[config.mk]
export PLATFORM = asap7
export DESIGN_NAME = fd_hazard_ctrl
export DESIGN_NICKNAME = d
export VERILOG_FILES = /design/src/rtl/fd_hazard_ctrl.sv
export SDC_FILE = /design/constraint.sdc
export NUM_CORES = 1
export LEC_CHECK = 0
export ABC_AREA = 1
export BUFFER_PORTS_ARGS = -buffer_cell BUFx2_ASAP7_75t_R
export CAP_MARGIN = 20
export CORE_ASPECT_RATIO = 0.75
export CORE_MARGIN = 3
export CORE_UTILIZATION = 47
export CORNER = BC
export DETAILED_ROUTE_END_ITERATION = 6
export PLACE_DENSITY_LB_ADDON = 0.1
export RECOVER_POWER = 100
export SLEW_MARGIN = 10
export SYNTH_ARGS = -nofsm -noshare
export SYNTH_HDL_FRONTEND = slang
export SYNTH_SLANG_ARGS = --single-unit
[constraint.sdc]
# times in ps, capacitances in fF
create_clock -name clk -period 200 [get_ports clk]
set_clock_uncertainty 15 [all_clocks]
set_input_delay 40 -clock clk [delete_from_list [all_inputs] [get_ports clk]]
set_output_delay 40 -clock clk [all_outputs]
set_load 1 [all_outputs]
[src/rtl/fd_hazard_ctrl.sv]
// Front-end hazard and interrupt sequencer: PC-write, F/D load/flush and D/E bubble control,
// load-use stalls, taken branches, and the two-half return-PC save before the interrupt vector.
module fd_hazard_ctrl #(
  parameter int REG_AW = 3
) (
  input  logic              clk,
  input  logic              rst_n,
  input  logic              mem_stall,
  input  logic              branch_taken,
  input  logic [31:0]       branch_target,
  input  logic              de_mem_read,
  input  logic [REG_AW-1:0] de_rd,
  input  logic [REG_AW-1:0] fd_rs1,
  input  logic [REG_AW-1:0] fd_rs2,
  input  logic              fd_use_rs1,
  input  logic              fd_use_rs2,
  input  logic [31:0]       fd_pc,
  input  logic              int_req,
  output logic              pc_write,
  output logic [1:0]        pc_sel,
  output logic              fd_write,
  output logic              fd_flush,
  output logic              de_flush,
  output logic              int_save_valid,
  output logic [15:0]       int_save_data,
  output logic              int_ack
);

  typedef enum logic [1:0] {IDLE, SAVE_HI, SAVE_LO, VECTOR} state_e;

  state_e      state_q, state_d;
  logic [31:0] saved_pc_q, saved_pc_d;
  logic        pending_q, pending_d;
  logic        load_use;

  assign load_use = de_mem_read &&
                    ((fd_use_rs1 && (fd_rs1 == de_rd)) || (fd_use_rs2 && (fd_rs2 == de_rd)));

  always_ff @(posedge clk) begin
    if (!rst_n) begin
      state_q    <= IDLE;
      saved_pc_q <= '0;
      pending_q  <= 1'b0;
    end else begin
      state_q    <= state_d;
      saved_pc_q <= saved_pc_d;
      pending_q  <= pending_d;
    end
  end

  always_comb begin
    state_d        = state_q;
    saved_pc_d     = saved_pc_q;
    pending_d      = pending_q | int_req;
    pc_write       = 1'b0;
    pc_sel         = 2'b00;
    fd_write       = 1'b0;
    fd_flush       = 1'b0;
    de_flush       = 1'b0;
    int_save_valid = 1'b0;
    int_save_data  = '0;
    int_ack        = 1'b0;

    // A memory stall freezes everything except interrupt accumulation.
    if (!mem_stall) begin
      case (state_q)
        IDLE: begin
          if (branch_taken && pending_q) begin
            // The branch target becomes the return PC; the branch itself is not taken yet.
            saved_pc_d = branch_target;
            state_d    = SAVE_HI;
            fd_flush   = 1'b1;
            de_flush   = 1'b1;
          end else if (branch_taken) begin
            pc_sel   = 2'b01;
            pc_write = 1'b1;
            fd_write = 1'b1;
            fd_flush = 1'b1;
            de_flush = 1'b1;
          end else if (pending_q) begin
            saved_pc_d = fd_pc;
            state_d    = SAVE_HI;
            fd_flush   = 1'b1;
          end else if (load_use) begin
            de_flush = 1'b1;
          end else begin
            pc_write = 1'b1;
            fd_write = 1'b1;
          end
        end
        SAVE_HI, SAVE_LO: begin
          if (branch_taken) begin
            // An older branch retires mid-save: restart the save with its target.
            saved_pc_d = branch_target;
            state_d    = SAVE_HI;
            fd_flush   = 1'b1;
            de_flush   = 1'b1;
          end else begin
            int_save_valid = 1'b1;
            int_save_data  = (state_q == SAVE_HI) ? saved_pc_q[31:16] : saved_pc_q[15:0];
            fd_flush       = 1'b1;
            state_d        = (state_q == SAVE_HI) ? SAVE_LO : VECTOR;
          end
        end
        VECTOR: begin
          pc_sel    = 2'b10;
          pc_write  = 1'b1;
          fd_write  = 1'b1;
          fd_flush  = 1'b1;
          int_ack   = 1'b1;
          pending_d = int_req;
          state_d   = IDLE;
        end
        default: state_d = IDLE;
      endcase
    end

    if (!rst_n) begin
      pc_write       = 1'b0;
      pc_sel         = 2'b00;
      fd_write       = 1'b0;
      fd_flush       = 1'b1;
      de_flush       = 1'b1;
      int_save_valid = 1'b0;
      int_save_data  = '0;
      int_ack        = 1'b0;
    end
  end

endmodule
==> summary.md, run 1 <==
| Metric | Value |
|---|---|
| Worst slack, placed | `-7.969 ps` |
| YS warnings | `1` |
| Number of synthesized register bits | `35` |
| Share of post-route cells with drive strength above 1 | `38.99%` |
| Root Driver | `BUFx2` |
| Number of CTS-inserted buffers | `5` |
| DRT Pass-1 Iters | `2` |
| Final Hold Vio Count | `0` |
| Core area | `80.02 µm²` |
| Num rows | `28` |
| Crit share post-route | `123.2%` |
| Total grt overflow | `0` |
| Max-slew headroom | `77.50%` |
| Crit. End Element | `output port` |
| CTS tree | `done` |
| Outcome | `finished with violations` |
| Final setup fails | `56` |
| Pwr dens | `14040 nW/µm²` |
| Fmax | `4059 MHz` |
| Family with the most delay on the worst path | `buffers and inverters` |
| CTS clock-pin slew for the worst setup and hold paths | `22 ps` |
| Min-Delay Path Class | `in -> reg` |
| Yosys cell types | `21` |
| Slew @ Worst Pin | `72.00 ps` |
| Sink Count | `35` |
| Largest net degree at the start of global routing | `23` |
| Critical Path RT | `145 ps` |
| Clock latency at the later pin of the worst-skew pair | `38 ps` |
| Mapped Avg Cell Area | `0.1029 µm²` |
| Final nets | `593` |
| Final WS setup | `-46.36 ps` |
| Detailed Route WL | `1.144 mm` |
| Fin crit period | `246.4 ps` |
| Max-Cap Viols | `0` |
| Die Height | `13.96 µm` |
| Static Leak | `0.03913 µW` |
| Routed Antenna Nets | `0` |
| Critical path arrival | `191 ps` |
| Int Pwr | `511.9 µW` |
| Number of remaining DRC errors | `0` |
| Slowest Stage Delay on Critical Path | `47 ps` |
| Htree depth | `2` |
| Buf/Inv on CP | `3` |
| Async SR Flop Fraction | `0%` |
| Slowest cell on crit path | `DFFHQNx1` |
| Setup TNS | `-1569 ps` |
| Comb pwr share | `40.3%` |
| Synth top area cells | `DFFHQNx1, NOR2x1, AO21x1` |
| Area share of the largest cell type after synthesis | `25.69%` |
| Post-synth top area cell | `DFFHQNx1` |
| DP Area | `49.88 µm²` |
| Failing checks | `negative setup slack` |
| DP HPWL | `887.2 µm` |
| Sw frac | `33.69%` |
| Gr usage total | `5.792%` |
| Max-slew violations | `0` |
| Fin area | `54.98 µm²` |
| Area grow syn2layout | `38.39%` |
| CP max FO | `7` |
| Post-Synthesis Cells | `386` |
| Predominant post-synthesis flop cell | `DFFHQNx1` |
| Sequential element share of the synthesized area | `25.69%` |
| Clk pwr share | `19.8%` |
| Worst vdd ir | `5.314 mV` |
| Initial detailed-routing violation count | `86` |
| Sequential power share | `39.9%` |
| Critical Path Most Common Cell | `BUFx6f` |
| CP cell instances | `BUFx3, NOR2x2, BUFx6f, NOR2x1, AO21x1, AND2x4, BUFx6f` |
| Crit Path Class | `reg -> out` |
| Via density | `6.039` |
| GPL Wtd Cong | `0.5721` |
| NetSw | `260.1 µW` |
| Initial core utilization | `49.65%` |
| Drt wl/cell | `2.011 µm` |
| First-pass GRT wire length | `1.716 mm` |
| Synth Cell Area | `39.73 µm²` |
| Ports | `105` |
| RSZ-0062 raised after global routing | `yes` |
| Syn_nets | `467` |
| Vias in the first global route | `3414` |
| Max clock buf depth | `2` |
| Port Buf Inserts | `104` |
| Vias | `3436` |
| Startpoint Class | `register` |
| Die area | `232.0 µm²` |
| Number of diodes | `0` |
| Die width | `16.62 µm` |
==> synth_stat cells (5+ instances only) <==
| master | count |
|---|---|
| INVx1 | 69 |
| NOR2x1 | 55 |
| AO21x1 | 50 |
| NAND2x1 | 43 |
| DFFHQNx1 | 35 |
| AND3x1 | 34 |
| OAI21x1 | 34 |
| AND2x2 | 17 |
| BUFx2 | 16 |
| XNOR2x2 | 6 |
| OA21x2 | 5 |
==> cells by family (layout without fill, tap and decap cells) <==
group	count (synthesis)	after routing	share of synthesized area, %
compound gates	92	92	23.12
flops	35	35	25.69
xor+xnor	6	6	2.422
simple gates	155	158	34.86
buf+inv	98	222	13.91
==> sequential cells by signal, summed over array words and instances (netlist names) <==
register / flops
saved_pc_q: 32
pending_q: 1
state_q: 2
==> power by group through the flow <==
stage,logic (µW),clock network [µW],registers (µW)
3_3_place_gp,282,0,318
3_5_place_dp,284,0,318
2_1_floorplan,217,0,317
5_1_grt,325,161,309
4_1_cts,307,154,308
6_report,311,153,308
==> cell usage in the layout (no fill, tap or decap) <==
cell	instances
INVx3	1
AND3x4	1
NAND2x2	3
AND2x6	1
BUFx6f	35
INVx2	4
NOR2x1	48
AO21x2	1
NOR2x2	9
BUFx4f	4
OAI21x1	34
AOI21x1	2
DFFHQNx1	35
AO21x1	50
OR2x2	1
XNOR2x2	6
OA21x2	5
BUFx3	20
INVx1	68
AND3x1	33
BUFx2	90
NAND2x1	43
AND2x4	19
==> worst min-delay path: cells and delay by family <==
kind,cells,cell delay (ps)
AOI/OAI and AO/OA,1,7
buffers and inverters,2,22
==> metrics by stage <==
step | utilization (%) | std cells | hold WS [ps] | total power (µW)
4_1_cts | 67.69 | 567 | 2.149 | 767.9
6_report | 68.71 | 569 | 3.556 | 772.1
2_1_floorplan | - | 386 | 30.06 | 533.6
3_5_place_dp | 62.34 | 545 | 33.99 | 601.4
3_3_place_gp | 62.34 | 545 | 33.57 | 599.4
5_1_grt | 68.71 | 569 | 2.341 | 795.6
==> final timing paths <==
check                           depth (start not counted)            from                 to  slack [ps]
worst max-delay path                                    7      state_q[0]  int_save_data[13]         -46
worst min-delay path                                    3           rst_n         state_q[0]           4
worst max register to register                         11      state_q[1]     saved_pc_q[27]         -22
worst min register to register                          3  saved_pc_q[25]     saved_pc_q[25]          34
==> area by class of cell <==
type                    count  area (µm²)
well taps                  56       1.633
multi-input cells         256       25.98
flip-flops and latches     35       10.21
inverters                  73       3.281
repair buffers            141       13.21
fillers                   465       25.03
clock buffers               8      0.6707
==> layer usage <==
| layer | wire, µm | global-route usage, % |
|---|---|---|
| M7 | 0 | 0 |
| M3 | 489 | 10.67 |
| M6 | 0 | 0 |
| M2 | 393 | 10.67 |
| M5 | 106 | 3.114 |
| M4 | 155 | 4.062 |
==> repair_timing <==
item,4_1_cts,5_1_grt
resized for setup,66,14
hold buffers,1,0
endpoints found under the hold margin,1,0
setup endpoints to repair,45,56
setup buffers,4,3
pin swaps,28,26
gates cloned,9,0
No activity file was read; power rests on OpenSTA's default activity.
==> inputs of run 2 (changes only) <==
--- a/config.mk
+++ b/config.mk
@@ -15,6 +15,7 @@
 export DETAILED_ROUTE_END_ITERATION = 6
 export PLACE_DENSITY_LB_ADDON = 0.1
 export RECOVER_POWER = 100
+export SETUP_SLACK_MARGIN = 50.0
 export SLEW_MARGIN = 10
 export SYNTH_ARGS = -nofsm -noshare
 export SYNTH_HDL_FRONTEND = slang
==> summary.md, run 2 (synthesis results as in run 1) <==
| Metric | Value |
|---|---|
| Outcome | `finished with violations` |
| Failing checks | `negative setup slack` |
| Most common cell after layout, fill and taps aside | `BUFx2` |
| Number of CTS-inserted buffers | `5` |
| Max-slew headroom | `78.03%` |
| Critical Path RT | `145 ps` |
| Sink Count | `35` |
| Final Util | `69.22%` |
| Most frequent cells in the layout | `BUFx2, INVx1, AO21x1` |
| CTS clock-pin slew for the worst setup and hold paths | `23 ps` |
| Final WS setup | `-48.97 ps` |
| GRT M2 Usage | `12.33%` |
| Buf/Inv on CP | `3` |
| Gr usage total | `6.112%` |
| DP HPWL | `917.9 µm` |
| CP max FO | `6` |
| Port Buf Inserts | `104` |
| Final nets | `598` |
| Vias | `3500` |
| Largest regs | `saved_pc_q x32, state_q x2, pending_q x1` |
| CP cell instances | `BUFx3, NOR2x2, BUFx6f, NOR2x2, AO21x1, AND2x4, BUFx6f` |
| Initial core utilization | `49.65%` |
| Num rows | `28` |
| Clock latency at the later pin of the worst-skew pair | `37 ps` |
| Crit share post-route | `124.5%` |
| Htree depth | `2` |
| Startpoint Class | `register` |
| Area grow syn2layout | `39.41%` |
| GRT Max-Usage Layer | `M2` |
| Number of diodes | `0` |
| Ports | `105` |
| Share of post-route cells with drive strength above 1 | `39.85%` |
| Reg-to-Reg Start | `state_q[0]` |
| Die width | `16.62 µm` |
| Worst vdd ir | `7.999 mV` |
| Slowest cell on crit path | `DFFHQNx1` |
| Final Hold Vio Count | `0` |
| First-pass GRT wire length | `1.798 mm` |
| Worst slack, placed | `-10.22 ps` |
| Routed Antenna Nets | `0` |
| Fin area | `55.39 µm²` |
| Max-Cap Viols | `0` |
| Final setup fails | `56` |
| Fin crit period | `249.0 ps` |
| Hold slack | `10.25 ps` |
| M3 Resource Use GR | `9.899%` |
| Die area | `232.0 µm²` |
| Max clock buf depth | `2` |
| Vias in the first global route | `3444` |
| Tot Pwr | `793.3 µW` |
| Slew @ Worst Pin | `70.29 ps` |
| CTS tree | `done` |
| Max-slew violations | `0` |
| Via density | `6.108` |
| Die Height | `13.96 µm` |
| DRT Pass-1 Iters | `4` |
| RSZ-0062 raised after global routing | `yes` |
| Pwr dens | `14320 nW/µm²` |
| Fmax | `4017 MHz` |
| Drt wl/cell | `2.108 µm` |
| Max reg flops | `32` |
| M4 Use GR | `3.499%` |
| Largest Register | `saved_pc_q` |
| Total grt overflow | `0` |
| CP startpoint | `state_q[0]` |
| Number of remaining DRC errors | `0` |
| GPL Wtd Cong | `0.5350` |
| Core area | `80.02 µm²` |
| Crit. End Element | `output port` |
| Initial detailed-routing violation count | `68` |
| Crit Path Class | `reg -> out` |
| Root Driver | `BUFx2` |
| Static Leak | `0.03951 µW` |
| Largest net degree at the start of global routing | `20` |
| DP Area | `49.56 µm²` |
| Family with the most delay on the worst path | `buffers and inverters` |
| Slowest Stage Delay on Critical Path | `48 ps` |
| Critical path arrival | `194 ps` |
| Min-Delay Path Class | `in -> reg` |
| Detailed Route WL | `1.208 mm` |
| Hold Path Origin | `mem_stall` |
-- run 2: cell types whose count changed in the layout (fill, tap and decap cells not counted), sizes merged --
cell / delta
BUF: +4
-- run 2: metal layers --
metal  wire length (µm)  share of wire (%)
M2                  444                 37
M3                  456                 38
M4                  158                 13
M5                  149                 12
M6                    0                  0
M7                    0                  0
-- run 2: path summary, 6_finish.rpt --
path                            slack [ps]  depth (start not counted)          endpoint
worst max-delay path                   -49                          7  int_save_data[1]
worst min-delay path                    10                          3        state_q[0]
worst max register to register         -31                         10    saved_pc_q[24]
worst min register to register          35                          3    saved_pc_q[27]
-- run 2: repair_timing --
item / 4_1_cts / 5_1_grt
endpoints found under the setup margin: 58 / 59
setup buffers: 7 / 3
endpoints found under the hold margin: 2 / 0
hold buffers: 2 / 0
gates cloned: 12 / 0
pin swaps: 28 / 9
resized for setup: 73 / 8
-- run 2: area by class of cell --
cell class,count,area [µm²]
multi-input combinational,256,25.92
fill,484,24.63
timing repair buffer,146,13.59
sequential,35,10.21
inverter,73,3.324
tap,56,1.633
clock buffer,7,0.7144
-- run 2: worst register-to-register path, stage delays in order, from the launching register on --
cell	delay, ps
DFFHQNx1	48
NAND2x1	25
OR2x2	26
BUFx3	16
NAND2x2	7
BUFx3	18
NOR2x2	12
BUFx6f	17
BUFx6f	15
AND3x1	23
NOR2x1	9
-- run 2: per-stage QoR --
stage / instances / TNS [ps]
after floorplan: 386 / -81.47
after global placement: 542 / -257.0
after detailed placement: 542 / -341.4
after CTS: 570 / -1534
after global routing: 573 / -2172
final: 573 / -1821
-- run 2: power breakdown --
group	leakage, µW	total, µW	switching [µW]	internal [µW]
Clock	0.000533	168	88.8	79.4
Sequential	0.00568	310	14.5	295
Combinational	0.0333	315	161	154
